File: config.mk
export PLATFORM = ihp-sg13g2
export DESIGN_NAME = video_timing_gen_flat
export DESIGN_NICKNAME = d
export VERILOG_FILES = /design/src/rtl/video_timing_if.sv /design/src/rtl/video_timing_gen.sv /design/src/flat_wrapper.sv
export SDC_FILE = /design/constraint.sdc
export NUM_CORES = 1
export LEC_CHECK = 0
export BUFFER_PORTS_ARGS = -buffer_cell sg13g2_buf_2
export CORE_ASPECT_RATIO = 0.8
export CORE_MARGIN = 18
export CORE_UTILIZATION = 55
export DETAILED_ROUTE_END_ITERATION = 8
export HOLD_SLACK_MARGIN = 0.03
export PLACE_DENSITY = 0.78
export SYNTH_ARGS = -nofsm -noshare
export SYNTH_HDL_FRONTEND = slang
export SYNTH_SLANG_ARGS = --single-unit
File: constraint.sdc
create_clock -name i_clk_pixel -period 3.7 [get_ports i_clk_pixel]
set_clock_uncertainty 0.2 [all_clocks]
set_input_delay 0.185 -clock i_clk_pixel [delete_from_list [all_inputs] [get_ports i_clk_pixel]]
set_output_delay 0.185 -clock i_clk_pixel [all_outputs]
set_load 0.02 [all_outputs]
File: src/rtl/video_timing_if.sv
`timescale 1ns/1ps
`default_nettype none
// +----------------------------------------------------------------------+
// | Module : video_timing_if                                             |
// | Brief  : Control inputs and raster/pixel outputs of the video timing |
// |          generator, bundled for the display output path.             |
// | Rev    : 1.0  initial release                                        |
// +----------------------------------------------------------------------+
interface video_timing_if #(
  parameter int XW = 10,
  parameter int YW = 10
);
  logic          i_en;
  logic [1:0]    i_pattern;
  logic          o_hsync;
  logic          o_vsync;
  logic          o_de;
  logic          o_line_start;
  logic          o_frame_start;
  logic [XW-1:0] o_x;
  logic [YW-1:0] o_y;
  logic [XW-1:0] o_fetch_x;
  logic [YW-1:0] o_fetch_y;
  logic          o_fetch_valid;
  logic [7:0]    o_r;
  logic [7:0]    o_g;
  logic [7:0]    o_b;

  // Timing generator side
  modport master (
    input  i_en, i_pattern,
    output o_hsync, o_vsync, o_de, o_line_start, o_frame_start,
           o_x, o_y, o_fetch_x, o_fetch_y, o_fetch_valid, o_r, o_g, o_b
  );

  // Display / frame-buffer side
  modport slave (
    output i_en, i_pattern,
    input  o_hsync, o_vsync, o_de, o_line_start, o_frame_start,
           o_x, o_y, o_fetch_x, o_fetch_y, o_fetch_valid, o_r, o_g, o_b
  );
endinterface
`default_nettype wire

File: src/rtl/video_timing_gen.sv
`timescale 1ns/1ps
`default_nettype none
// +----------------------------------------------------------------------+
// | Module : video_timing_gen                                            |
// | Brief  : Parametrised raster timing generator with sync, DE, strobes,|
// |          pixel/prefetch positions and built-in test patterns.        |
// | Rev    : 1.0  initial release                                        |
// +----------------------------------------------------------------------+
module video_timing_gen #(
  parameter int H_ACTIVE = 640,
  parameter int H_FP     = 16,
  parameter int H_SYNC   = 96,
  parameter int H_BP     = 48,
  parameter int V_ACTIVE = 480,
  parameter int V_FP     = 10,
  parameter int V_SYNC   = 2,
  parameter int V_BP     = 33,
  parameter int HS_POL   = 0,
  parameter int VS_POL   = 0,
  parameter int PREFETCH = 2
) (
  input  wire logic       i_clk_pixel,
  input  wire logic       i_rst,
  video_timing_if.master  vt
);

  localparam int c_h_total = H_ACTIVE + H_FP + H_SYNC + H_BP;
  localparam int c_v_total = V_ACTIVE + V_FP + V_SYNC + V_BP;
  localparam int XW = $clog2(c_h_total);
  localparam int YW = $clog2(c_v_total);

  localparam logic [XW-1:0] c_x_last   = XW'(c_h_total - 1);
  localparam logic [YW-1:0] c_y_last   = YW'(c_v_total - 1);
  localparam logic [XW-1:0] c_h_active = XW'(H_ACTIVE);
  localparam logic [YW-1:0] c_v_active = YW'(V_ACTIVE);
  // Sync windows are held as inclusive first/last so the end never needs H_TOTAL itself
  localparam logic [XW-1:0] c_hs_first = XW'(H_ACTIVE + H_FP);
  localparam logic [XW-1:0] c_hs_last  = XW'(H_ACTIVE + H_FP + H_SYNC - 1);
  localparam logic [YW-1:0] c_vs_first = YW'(V_ACTIVE + V_FP);
  localparam logic [YW-1:0] c_vs_last  = YW'(V_ACTIVE + V_FP + V_SYNC - 1);
  localparam logic [XW-1:0] c_bar_w    = XW'((H_ACTIVE / 8 > 0) ? H_ACTIVE / 8 : 1);
  localparam logic [XW-1:0] c_pf_x     = XW'(PREFETCH);
  localparam logic          c_hs_on    = (HS_POL != 0);
  localparam logic          c_vs_on    = (VS_POL != 0);

  // Position counters (display and prefetch) and latched pattern
  logic [XW-1:0] r_x, r_fx;
  logic [YW-1:0] r_y, r_fy;
  logic [1:0]    r_pattern;

  // Output registers
  logic          r_hsync, r_vsync, r_de, r_ls, r_fs, r_fv;
  logic [XW-1:0] r_ox, r_ofx;
  logic [YW-1:0] r_oy, r_ofy;
  logic [7:0]    r_r, r_g, r_b;

  logic          w_x_wrap, w_y_wrap, w_fx_wrap, w_fy_wrap;
  logic          w_at_origin, w_de, w_hs_act, w_vs_act;
  logic [1:0]    w_pat;
  logic [XW-1:0] w_bar_q;
  logic [2:0]    w_bar;
  logic [7:0]    w_x8, w_y8;
  logic [7:0]    w_r, w_g, w_b;

  assign w_x_wrap    = (r_x == c_x_last);
  assign w_y_wrap    = (r_y == c_y_last);
  assign w_fx_wrap   = (r_fx == c_x_last);
  assign w_fy_wrap   = (r_fy == c_y_last);
  assign w_at_origin = (r_x == '0) && (r_y == '0);
  assign w_de        = (r_x < c_h_active) && (r_y < c_v_active);
  assign w_hs_act    = (r_x >= c_hs_first) && (r_x <= c_hs_last);
  assign w_vs_act    = (r_y >= c_vs_first) && (r_y <= c_vs_last);

  // The first pixel of a frame already uses the pattern being latched at that clock
  assign w_pat   = w_at_origin ? vt.i_pattern : r_pattern;
  assign w_bar_q = r_x / c_bar_w;
  assign w_bar   = (w_bar_q > XW'(7)) ? 3'd7 : w_bar_q[2:0];

  // Low byte of each coordinate, zero-extended for small rasters
  if (XW >= 8) begin : g_x8_wide
    assign w_x8 = r_x[7:0];
  end else begin : g_x8_narrow
    assign w_x8 = {{(8 - XW){1'b0}}, r_x};
  end

  if (YW >= 8) begin : g_y8_wide
    assign w_y8 = r_y[7:0];
  end else begin : g_y8_narrow
    assign w_y8 = {{(8 - YW){1'b0}}, r_y};
  end

  // Test pattern colour for the current counter position; black outside the active area
  always_comb begin
    w_r = 8'h00;
    w_g = 8'h00;
    w_b = 8'h00;
    if (w_de) begin
      case (w_pat)
        2'd1: begin
          w_r = {8{~w_bar[1]}};
          w_g = {8{~w_bar[2]}};
          w_b = {8{~w_bar[0]}};
        end
        2'd2: begin
          if (w_x8[5] ^ w_y8[5]) begin
            w_r = 8'hFF;
            w_g = 8'hFF;
            w_b = 8'hFF;
          end
        end
        2'd3: begin
          w_r = w_x8;
          w_g = w_y8;
          w_b = w_x8 + w_y8;
        end
        default: ;
      endcase
    end
  end

  // Advance display and prefetch counters; latch the pattern at the frame origin
  always_ff @(posedge i_clk_pixel) begin
    if (i_rst) begin
      r_x       <= '0;
      r_y       <= '0;
      r_fx      <= c_pf_x;
      r_fy      <= '0;
      r_pattern <= 2'd0;
    end else if (vt.i_en) begin
      r_x  <= w_x_wrap ? '0 : r_x + XW'(1);
      if (w_x_wrap) begin
        r_y <= w_y_wrap ? '0 : r_y + YW'(1);
      end
      r_fx <= w_fx_wrap ? '0 : r_fx + XW'(1);
      if (w_fx_wrap) begin
        r_fy <= w_fy_wrap ? '0 : r_fy + YW'(1);
      end
      if (w_at_origin) begin
        r_pattern <= vt.i_pattern;
      end
    end
  end

  // Register every output one clock after the counter state it describes
  always_ff @(posedge i_clk_pixel) begin
    if (i_rst) begin
      r_hsync <= ~c_hs_on;
      r_vsync <= ~c_vs_on;
      r_de    <= 1'b0;
      r_ls    <= 1'b0;
      r_fs    <= 1'b0;
      r_fv    <= 1'b0;
      r_ox    <= '0;
      r_oy    <= '0;
      r_ofx   <= '0;
      r_ofy   <= '0;
      r_r     <= 8'h00;
      r_g     <= 8'h00;
      r_b     <= 8'h00;
    end else if (vt.i_en) begin
      r_hsync <= w_hs_act ? c_hs_on : ~c_hs_on;
      r_vsync <= w_vs_act ? c_vs_on : ~c_vs_on;
      r_de    <= w_de;
      r_ls    <= (r_x == '0);
      r_fs    <= w_at_origin;
      r_fv    <= (r_fx < c_h_active) && (r_fy < c_v_active);
      r_ox    <= r_x;
      r_oy    <= r_y;
      r_ofx   <= r_fx;
      r_ofy   <= r_fy;
      r_r     <= w_r;
      r_g     <= w_g;
      r_b     <= w_b;
    end
  end

  assign vt.o_hsync       = r_hsync;
  assign vt.o_vsync       = r_vsync;
  assign vt.o_de          = r_de;
  assign vt.o_line_start  = r_ls;
  assign vt.o_frame_start = r_fs;
  assign vt.o_fetch_valid = r_fv;
  assign vt.o_x           = r_ox;
  assign vt.o_y           = r_oy;
  assign vt.o_fetch_x     = r_ofx;
  assign vt.o_fetch_y     = r_ofy;
  assign vt.o_r           = r_r;
  assign vt.o_g           = r_g;
  assign vt.o_b           = r_b;

endmodule
`default_nettype wire
File: src/flat_wrapper.sv
// flat-port wrapper written by rule: the top's interface ports become plain ports
module video_timing_gen_flat 
#(
  parameter int H_ACTIVE = 640,
  parameter int H_FP     = 16,
  parameter int H_SYNC   = 96,
  parameter int H_BP     = 48,
  parameter int V_ACTIVE = 480,
  parameter int V_FP     = 10,
  parameter int V_SYNC   = 2,
  parameter int V_BP     = 33,
  parameter int HS_POL   = 0,
  parameter int VS_POL   = 0,
  parameter int PREFETCH = 2
)
  (i_clk_pixel, i_rst, vt_i_en, vt_i_pattern, vt_o_hsync, vt_o_vsync, vt_o_de, vt_o_line_start, vt_o_frame_start, vt_o_x, vt_o_y, vt_o_fetch_x, vt_o_fetch_y, vt_o_fetch_valid, vt_o_r, vt_o_g, vt_o_b);
  video_timing_if vt_i ();
  input  wire logic i_clk_pixel;
  input  wire logic i_rst;
  input wire logic [$bits(vt_i.i_en)-1:0] vt_i_en;
  input wire logic [$bits(vt_i.i_pattern)-1:0] vt_i_pattern;
  output wire logic [$bits(vt_i.o_hsync)-1:0] vt_o_hsync;
  output wire logic [$bits(vt_i.o_vsync)-1:0] vt_o_vsync;
  output wire logic [$bits(vt_i.o_de)-1:0] vt_o_de;
  output wire logic [$bits(vt_i.o_line_start)-1:0] vt_o_line_start;
  output wire logic [$bits(vt_i.o_frame_start)-1:0] vt_o_frame_start;
  output wire logic [$bits(vt_i.o_x)-1:0] vt_o_x;
  output wire logic [$bits(vt_i.o_y)-1:0] vt_o_y;
  output wire logic [$bits(vt_i.o_fetch_x)-1:0] vt_o_fetch_x;
  output wire logic [$bits(vt_i.o_fetch_y)-1:0] vt_o_fetch_y;
  output wire logic [$bits(vt_i.o_fetch_valid)-1:0] vt_o_fetch_valid;
  output wire logic [$bits(vt_i.o_r)-1:0] vt_o_r;
  output wire logic [$bits(vt_i.o_g)-1:0] vt_o_g;
  output wire logic [$bits(vt_i.o_b)-1:0] vt_o_b;
  assign vt_i.i_en = vt_i_en;
  assign vt_i.i_pattern = vt_i_pattern;
  assign vt_o_hsync = vt_i.o_hsync;
  assign vt_o_vsync = vt_i.o_vsync;
  assign vt_o_de = vt_i.o_de;
  assign vt_o_line_start = vt_i.o_line_start;
  assign vt_o_frame_start = vt_i.o_frame_start;
  assign vt_o_x = vt_i.o_x;
  assign vt_o_y = vt_i.o_y;
  assign vt_o_fetch_x = vt_i.o_fetch_x;
  assign vt_o_fetch_y = vt_i.o_fetch_y;
  assign vt_o_fetch_valid = vt_i.o_fetch_valid;
  assign vt_o_r = vt_i.o_r;
  assign vt_o_g = vt_i.o_g;
  assign vt_o_b = vt_i.o_b;
  video_timing_gen #(.H_ACTIVE(H_ACTIVE), .H_FP(H_FP), .H_SYNC(H_SYNC), .H_BP(H_BP), .V_ACTIVE(V_ACTIVE), .V_FP(V_FP), .V_SYNC(V_SYNC), .V_BP(V_BP), .HS_POL(HS_POL), .VS_POL(VS_POL), .PREFETCH(PREFETCH)) u_core (.i_clk_pixel(i_clk_pixel), .i_rst(i_rst), .vt(vt_i));
endmodule
==> results of run 1 <==
[synthesized netlist by cell type (6+ instances only)]
cell type / count
inv_1: 11
nand4_1: 9
xor2_1: 22
nand2b_1: 6
nand2_1: 134
nor3_1: 7
nor2b_1: 12
a21oi_1: 64
buf_2: 6
o21ai_1: 21
buf_8: 6
buf_1: 42
a22oi_1: 16
or2_1: 9
nor4_1: 6
dfrbpq_1: 112
a21o_1: 12
and2_1: 22
and4_1: 6
nand3_1: 16
nor2_1: 42
xnor2_1: 27
[power by group through the flow]
stage / sequential [mW] / combinational [mW] / clock [mW]
2_1_floorplan: 1.72 / 0.0853 / 0
3_3_place_gp: 1.71 / 0.132 / 0
3_5_place_dp: 1.71 / 0.135 / 0
4_1_cts: 1.70 / 0.138 / 0.992
5_1_grt: 1.70 / 0.154 / 1.04
6_report: 1.70 / 0.139 / 0.974
[registers in the layout (all words and copies together), names as in the netlist, 8 cells and up]
register,flops
u_core.r_fx,10
u_core.r_fy,10
u_core.r_x,10
u_core.r_y,10
u_core.vt.o_fetch_x,10
u_core.vt.o_fetch_y,10
u_core.vt.o_x,10
u_core.vt.o_y,10
u_core.vt.o_b,8
u_core.vt.o_g,8
u_core.vt.o_r,8
[per-stage QoR]
step	power [mW]	util [%]
2_1_floorplan	1.81	-
3_3_place_gp	1.84	62.7
3_5_place_dp	1.85	62.7
4_1_cts	2.83	67.1
5_1_grt	2.89	67.1
6_report	2.81	67.1
[layer usage]
metal   track usage (%)  wire length (um)  up-vias
Metal1                -                 -     2461
Metal2             20.7              9660     2023
Metal3             13.8              8440      102
Metal4           0.0587               599        2
Metal5                0                31        -
[worst max-delay path, stage by stage, from the launching register on]
cell	delay (ps)
dfrbpq_1	270
nor4_2	170
nand3_1	180
nor4_2	330
mux2_2	200
nor2b_2	140
buf_1	150
buf_1	190
a22oi_1	110
nand2_1	60
[worst min-delay path by stage]
stage | start | end
floorplan | u_core.r_fy[9] | u_core.vt.o_fetch_y[9]
global placement | u_core.r_fy[9] | u_core.vt.o_fetch_y[9]
detailed placement | u_core.r_fy[9] | u_core.vt.o_fetch_y[9]
CTS | u_core.r_fy[9] | u_core.vt.o_fetch_y[9]
global route | u_core.r_fy[9] | u_core.vt.o_fetch_y[9]
finish | u_core.r_fy[9] | u_core.vt.o_fetch_y[9]
[kinds of logic (layout without fill, tap and decap cells)]
kind of cell	after synthesis	count (layout)	share of synthesized area [%]
flops	112	112	52.5
xor+xnor	49	49	6.81
compound gates	116	116	10.9
buf+inv	70	156	6.65
mux	4	4	0.712
other cells	1	112	0.0694
simple gates	280	280	22.3
[cell type report]
type	count	area, um^2
Clock buffer	17	749
Fill cell	909	6110
Inverter	11	59.9
Multi-Input combinational cell	449	4260
Sequential cell	112	5490
Tie cell	112	813
Timing Repair Buffer	128	1100
==> results.tsv, run 1 <==
metric	value	unit
place_area	11700	um^2
synthCells	632	
syn2layout_area_growth	19.3	%
ys_seq_elements	112	
switching_share	15.4	%
worstMarginPinSlew	416	ps
critPathKind	flip-flop to flip-flop	
r2r_slack	1580	ps
nets	836	
hold_depth	2	
drc	0	
ys_seq_area_share	52.5	%
final_cell_mix	nand2_1, dfrbpq_1, tiehi	
clk_pin_slew_worst_paths	30	ps
postCtsSetupBuffers	0	
via_per_inst	5.53	
rr_endpoint	u_core.vt.o_g[3]	
drtAntennaViolNets	0	
final-setup-viol-count	0	
cp-start-kind	flip-flop	
cts_tree	built	
postLayoutSetupSlackWorst	1580	ps
violations	fanout limit	
p_comb_share	4.9	%
grt_start_max_net_pins	17	
row_count	32	
synth_area_leaders	dfrbpq_1, nand2_1, a21oi_1, xnor2_1, xor2_1	
final_area	12500	um^2
synth_cell_type_count	33	
cellPowerDensity	225	nW/um^2
routed-via-count	4588	
rsz0062_at_grt	false	
die_width	190	um
drt_first_pass_iters	4	
switchingPower	0.431	mW
dp.cells	808	
finalSetupTns	0	ps
finalNonFillerCells	829	
syn_area_per_cell	16.5	um^2
ios	75	
fin_crit	2120	ps
hold_viol_final	0	
wire_per_inst	22.6	um
p_leak	450	nW
syn-cell-area	10500	um^2
cts_resized	0	
finalCritPeriodShare	57.4	%
p_seq_share	60.4	%
cts_sinks	112	
grt_usage	8.45	%
grt_first_pass_wirelength	30100	um
cp_data_arrival_time	2090	ps
clk_latency	300	ps
drv_fanout	1	
die_h	159	um
min_path_type	flip-flop to flip-flop	
reg2reg_depth	9	
slew_violations	0	
synth_top_area_share	52.5	%
worstPathRequired	3660	ps
r2r_start	u_core.r_x[0]	
fmax	471	MHz
overflow	0	
critPathLaunch	u_core.r_x[0]	
dp_slack	1640	ps
power_frac_clock	34.7	%
drt-initial-drc-count	289	
vdd_drop_max	4.67	mV
maxCapViolCount	0	
worst_setup_path_end_kind	flip-flop	
grt_pass1_vias	4786	
synth_top_area_cell	dfrbpq_1	
crit_path_end	u_core.vt.o_g[3]	
path_max_fanout	8	
diodes	0	
clock-root-buffer	buf_8	
antenna_found_initial	0	
hpwl	14600	um
dieArea	30300	um^2
routed_wl	18700	um
final_common_cell	nand2_1	
ctsHoldBuffers	4	
hold_slack	100	ps
status	complete, but fails checks	
tap_cells	0	
htreeDepth	4	
cts_buffers	17	
core_area	18600	um^2
start_util	56.3	%
layout-drive-gt1-share	11.7	%
gp_congestion	0.502	
synth_ff_type	dfrbpq_1	
synth_warnings	1	
port_buffers	74	
cts_buffer_depth	2	
slew_headroom	83.4	%
internal_power	2.38	mW
Power figures use the tool's default switching activity.
==> run 2, diff against run 1 <==
--- a/config.mk
+++ b/config.mk
@@ -5,10 +5,11 @@
 export SDC_FILE = /design/constraint.sdc
 export NUM_CORES = 1
 export LEC_CHECK = 0
+export ABC_AREA = 1
 export BUFFER_PORTS_ARGS = -buffer_cell sg13g2_buf_2
 export CORE_ASPECT_RATIO = 0.8
 export CORE_MARGIN = 18
-export CORE_UTILIZATION = 55
+export CORE_UTILIZATION = 52
 export DETAILED_ROUTE_END_ITERATION = 8
 export HOLD_SLACK_MARGIN = 0.03
 export PLACE_DENSITY = 0.78
==> constraint.sdc (replaced) <==
create_clock -name i_clk_pixel -period 1.88 [get_ports i_clk_pixel]
set_clock_uncertainty 0.2 [all_clocks]
set_input_delay 0.094 -clock i_clk_pixel [delete_from_list [all_inputs] [get_ports i_clk_pixel]]
set_output_delay 0.094 -clock i_clk_pixel [all_outputs]
set_load 0.02 [all_outputs]
==> run 2 against run 1 <==
- the run ends with fanout limit, setup timing unresolved
- non-clock buffer count grew 110
- die area grew 2.1%
- register-to-register slack lost 1700 ps
- hold slack lost 58 ps
- final area grew 10%
- synthesized area shrank 2.9%
- critical path type unchanged
- largest power group unchanged
==> results.tsv, run 2 <==
metric	value	unit
dieArea	30900	um^2
drc	0	
grt_pass1_vias	5343	
row_count	32	
synth.most_common_cell	dfrbpq_1	
syn_area_per_cell	15.3	um^2
fillers	804	
worst_setup_path_end_kind	flip-flop	
clk_pin_slew_worst_paths	30	ps
cp_data_arrival_time	1930	ps
worstPathRequired	1850	ps
slew_headroom	86.7	%
synth-xor-area-share	1.43	%
postLayoutSetupSlackWorst	-75.7	ps
synthMuxAreaShare	0	%
synth_compound_area_share	16.6	%
final_cell_mix	buf_1, tiehi, dfrbpq_1	
crit_family	simple AND/OR/NAND/NOR gates	
holdPathEnd	u_core.vt.o_r[2]	
synth_cell_type_count	29	
syn2layout_area_growth	35.5	%
clk_latency	300	ps
slew_violations	0	
nets	993	
hpwl	15900	um
crit_buf_inv	2	
ios	75	
post-route-util	73.1	%
grt_first_pass_wirelength	34100	um
drtAntennaViolNets	0	
p_leak	417	nW
layout-drive-gt1-share	21.8	%
diodes	0	
worstMarginPinSlew	335	ps
vdd_drop_max	9.27	mV
die_h	161	um
finalCritPeriodShare	104	%
rsz0062_at_grt	true	
wire_per_inst	23.4	um
synth_ff_type	dfrbpq_1	
cts_buffers	17	
syn-cell-area	10100	um^2
fmax	511	MHz
hold_slack	42.1	ps
synth_common_cells	dfrbpq_1, a21oi_1, nand2_1, inv_1, nor2_1	
place_area	11800	um^2
routed-via-count	5640	
gp_congestion	0.510	
cts_tree	built	
core_area	18800	um^2
cp-start-kind	flip-flop	
cts_buffer_depth	2	
cp_slowest_cell	dfrbpq_2	
hold_depth	5	
drv_fanout	1	
cellPowerDensity	415	nW/um^2
cts_sinks	112	
status	complete, but fails checks	
dp_slack	-41.6	ps
routed_wl	23100	um
synth_top_area_cell	dfrbpq_1	
final-setup-viol-count	14	
start_util	53.9	%
via_per_inst	5.72	
ys_seq_elements	112	
reg2reg_depth	16	
port_buffers	74	
critPathKind	flip-flop to flip-flop	
synthCells	661	
final_common_cell	buf_1	
violations	fanout limit, setup timing	
synth_area_leaders	dfrbpq_1, a21oi_1, nand2_1, o21ai_1, inv_1	
die_width	192	um
synth_top_area_share	54.1	%
grt_start_max_net_pins	17	
min_path_type	input pin to flip-flop	
crit_path_frequent_cell	nand2_2	
overflow	0	
maxCapViolCount	0	
synth_warnings	1	
clock-root-buffer	buf_8	
min-delay-start	vt_i_en	
hold_viol_final	0	
rr_endpoint	u_core.vt.o_b[5]	
final_area	13700	um^2
drt_first_pass_iters	5	
fin_crit	1960	ps
synth_simple_gate_area_share	20.3	%
r2r_slack	-80	ps
r2r_start	u_core.r_x[8]	
path_max_fanout	5	
path_cells	nand2_2 -> inv_2 -> o21ai_1 -> nand2_2 -> nand2_1 -> nand2b_1 -> nand2_2 -> xnor2_1 -> nand2b_1 -> nand2_1 -> nor2b_1 -> nor2_2 -> buf_2 -> nand2_2 -> nand2_2 -> a21oi_2	
grt_usage	9.37	%
tap_cells	0	
synth_comb_area_leader	simple AND/OR/NAND/NOR gates	
antenna_found_initial	0	
critical_path.max_stage_delay	220	ps
htreeDepth	4	
ys_seq_area_share	54.1	%
drt-initial-drc-count	379	
## run 2: cell types whose count changed in the layout (fill, tap and decap cells not counted), sizes merged, moves of 22 or more
cell,previous run,this run
nor3,7,41
nand2,134,104
inv,11,74
buf,141,245
a21oi,64,103
and2,22,0
o21ai,21,51
## run 2: worst register-to-register path: stages (launching register included)
cell and delay (ps):
dfrbpq_2 220, nand2_2 60, inv_2 50, o21ai_1 190, nand2_2 100, nand2_1 60
nand2b_1 110, nand2_2 50, xnor2_1 120, nand2b_1 120, nand2_1 70, nor2b_1 90
nor2_2 120, buf_2 130, nand2_2 60, nand2_2 40, a21oi_2 50
## run 2: layer usage
layer | routed length, um | track usage (%) | share of wire [%] | up-vias
Metal2 | 12300 | 24.0 | 53 | 2585
Metal5 | 5 | 0 | 0.022 | -
Metal4 | 1370 | 0.200 | 5.9 | 2
Metal3 | 9380 | 14.3 | 41 | 241
Metal1 | - | - | - | 2812
## run 2: kinds of logic after synthesis
| group | count (synthesis) |
|---|---|
| xor gates and xnor gates | 10 |
| and+or+nand+nor | 246 |
| DFF | 112 |
| buffers and inverters | 115 |
| AOI/OAI and AO/OA | 177 |
| other | 1 |
## run 2: timing repair
item	4_1_cts	5_1_grt
pin swaps	9	37
hold endpoints to repair	35	0
hold buffers	10	0
setup buffers	33	57
setup endpoints to repair	22	36
gates resized for setup	12	96
## run 2: how the worst max path moves through the flow
stage	from	endpoint	slack [ps]	cells after the start
floorplan	u_core.r_y[5]	u_core.vt.o_r[6]	170	12
global placement	u_core.r_y[0]	u_core.vt.o_r[1]	60	11
detailed placement	u_core.r_y[0]	u_core.vt.o_r[4]	-40	12
CTS	u_core.r_y[7]	u_core.vt.o_b[6]	8	14
global route	u_core.r_fx[1]	u_core.r_fy[9]	-220	14
finish	u_core.r_x[8]	u_core.vt.o_b[5]	-80	16
## run 2: cell type report
cell class / instances / area, um^2 / share of cell area (%)
clock buffer: 17 / 749 / 5.45
inverter: 74 / 432 / 3.14
multi-input combinational: 433 / 4150 / 30.2
sequential: 112 / 5510 / 40.1
tie: 112 / 813 / 5.91
timing repair buffer: 238 / 2100 / 15.3
## run 2: report_power, final
part	total (mW)	switching, mW	internal (mW)
Clock	1.93	0.656	1.27
Combinational	0.422	0.263	0.158
Sequential	3.36	0.0324	3.33
Total	5.71	0.952	4.76
## run 2: stage by stage
stage / TNS [ps] / power [mW] / instances
6_report: -549 / 5.71 / 986
3_3_place_gp: 0 / 3.70 / 877
4_1_cts: 0 / 5.66 / 937
5_1_grt: -3150 / 5.87 / 986
3_5_place_dp: -434 / 3.71 / 877
2_1_floorplan: 0 / 3.59 / 772
==> run 3, diff against run 2 <==
--- a/config.mk
+++ b/config.mk
@@ -5,14 +5,13 @@
 export SDC_FILE = /design/constraint.sdc
 export NUM_CORES = 1
 export LEC_CHECK = 0
-export ABC_AREA = 1
 export BUFFER_PORTS_ARGS = -buffer_cell sg13g2_buf_2
 export CORE_ASPECT_RATIO = 0.8
 export CORE_MARGIN = 18
-export CORE_UTILIZATION = 52
+export CORE_UTILIZATION = 53
 export DETAILED_ROUTE_END_ITERATION = 8
 export HOLD_SLACK_MARGIN = 0.03
-export PLACE_DENSITY = 0.78
+export PLACE_DENSITY = 0.88
 export SYNTH_ARGS = -nofsm -noshare
 export SYNTH_HDL_FRONTEND = slang
 export SYNTH_SLANG_ARGS = --single-unit
==> constraint.sdc (replaced) <==
create_clock -name i_clk_pixel -period 1.7 [get_ports i_clk_pixel]
set_clock_uncertainty 0.2 [all_clocks]
set_input_delay 0.085 -clock i_clk_pixel [delete_from_list [all_inputs] [get_ports i_clk_pixel]]
set_output_delay 0.085 -clock i_clk_pixel [all_outputs]
set_load 0.02 [all_outputs]
==> run 3 against run 2 <==
- the flow finishes with violations (fanout limit)
- critical path depth shrank 8
- critical path type unchanged
- combinational power decreased by 19%
- critical endpoint is now u_core.vt.o_b[6]
- core utilization is 3.7 points lower
- sequential share of layout area increased by 1.8 points
- non-clock buffer count decreased by 58
- die area is 0.86% higher
- largest power group unchanged
- hold slack better by 64 ps
- wire length is 12% lower
- clock power grew 16%
==> results.tsv, run 3 (synthesized netlist as in run 1, its figures left out) <==
metric	value	unit
finalCritPeriodShare	98.1	%
path_max_fanout	3	
cts_tree	built	
port_buffers	74	
final_common_cell	nand2_1	
htreeDepth	4	
cp-start-kind	flip-flop	
critical_path.max_stage_delay	200	ps
gp_congestion	0.506	
vdd_drop_max	9.39	mV
fin_crit	1670	ps
antenna_found_initial	0	
crit_buf_inv	2	
slew_violations	0	
postLayoutSetupSlackWorst	32.6	ps
power_frac_clock	35.7	%
finalSetupTns	0	ps
hpwl	15300	um
drc	0	
dp_slack	-4.36	ps
syn2layout_area_growth	25.6	%
fmax	600	MHz
routed_wl	20300	um
final_area	13100	um^2
dieArea	31200	um^2
cts_buffers	17	
core_area	18900	um^2
worst_setup_path_end_kind	flip-flop	
worstMarginPinSlew	233	ps
row_count	32	
status	complete, but fails checks	
die_h	162	um
overflow	0	
cellPowerDensity	478	nW/um^2
final_cell_mix	nand2_1, tiehi, dfrbpq_1	
switchingPower	0.977	mW
clk_latency	300	ps
grt_first_pass_wirelength	31900	um
diodes	0	
cts_buffer_depth	2	
ios	75	
place_area	11900	um^2
clock-root-buffer	buf_8	
tap_cells	0	
cp_slowest_cell	dfrbpq_1	
critPathKind	flip-flop to flip-flop	
slew_headroom	90.7	%
grt_usage	8.74	%
die_width	193	um
clk_pin_slew_worst_paths	30	ps
routed-via-count	4921	
min_path_type	flip-flop to flip-flop	
layout-drive-gt1-share	14.0	%
p_comb_share	5.4	%
grt_pass1_vias	5031	
start_util	55.2	%
p_leak	445	nW
nets	888	
final-setup-viol-count	0	
grt_start_max_net_pins	17	
drt-initial-drc-count	439	
worstPathRequired	1680	ps
cp_data_arrival_time	1650	ps
p_seq_share	58.8	%
path_cells	nor4_2 -> nand3_1 -> nor4_2 -> mux2_2 -> nor2b_2 -> buf_1 -> buf_1 -> a21o_1	
via_per_inst	5.49	
drt_first_pass_iters	4	
violations	fanout limit	
drv_fanout	1	
hold_viol_final	0	
switching_share	15.6	%
cts_sinks	112	
drtAntennaViolNets	0	
wire_per_inst	22.6	um
crit_family	simple AND/OR/NAND/NOR gates	
internal_power	5.29	mW
maxCapViolCount	0	
## run 3: cell count changes in the layout (fill, tap and decap cells not counted), sizes merged, moves of 18 or more
cell,previous run,this run
and2,0,22
xor2,4,22
nor3,41,7
buf,245,202
o21ai,51,21
nand2,104,134
inv,74,11
a21oi,103,64
xnor2,6,27
## run 3: timing repair
| item | CTS | global route |
|---|---|---|
| hold endpoints to repair | 34 | 0 |
| gates resized for setup | 2 | 21 |
| setup buffers | 1 | 15 |
| hold buffers | 10 | 0 |
| pin swaps | 1 | 10 |
| gates cloned | 0 | 0 |
| endpoints found under the setup margin | 12 | 37 |
## run 3: power groups by stage
stage                     combinational (mW)  sequential [mW]  clock [mW]
after global placement                 0.303             3.72           0
after global routing                   0.377             3.69        2.37
after CTS                              0.326             3.69        2.28
final                                  0.341             3.69        2.24
after floorplan                        0.185             3.75           0
after detailed placement               0.310             3.72           0
## run 3: worst register-to-register path: cells and delay by family (launching register included)
family                 cells  stage delay (ps)
and+or+nand+nor            4              690
buffers and inverters      2              210
DFF                        1              200
muxes                      1              160
AOI/OAI and AO/OA          1              100
## run 3: path summary, 6_finish.rpt
kind	startpoint	endpoint	slack, ps	cells past startpoint
max	u_core.r_x[2]	u_core.vt.o_b[6]	30	8
min	u_core.vt.o_fetch_x[7]	u_core.vt.o_fetch_x[7]	110	2
max reg2reg	u_core.r_x[2]	u_core.vt.o_b[6]	30	8
min reg2reg	u_core.vt.o_fetch_x[7]	u_core.vt.o_fetch_x[7]	110	2
## run 3: through the flow
stage | hold WS [ps] | std cells | power [mW] | util, %
floorplan | 78.9 | 743 | 3.94 | -
global placement | 93.0 | 838 | 4.02 | 62.9
detailed placement | 98.7 | 838 | 4.03 | 62.9
CTS | 72.3 | 881 | 6.29 | 68.5
global route | 121 | 896 | 6.44 | 69.3
finish | 106 | 896 | 6.27 | 69.3
## run 3: final cells by class
cell class	count	area [um^2]
Tie cell	112	813
Timing Repair Buffer	180	1600
Inverter	11	59.9
Fill cell	879	5800
Clock buffer	32	858
Sequential cell	112	5490
Multi-Input combinational cell	449	4310
## run 3: layer usage
layer / vias to the layer above / part of all wire (%) / global-route usage (%) / wire, um
Metal1: 2583 / - / - / -
Metal2: 2202 / 51 / 20.9 / 10400
Metal3: 136 / 45 / 14.5 / 9120
Metal4: 0 / 3.5 / 0.170 / 711
Metal5: - / 0 / 0 / 0
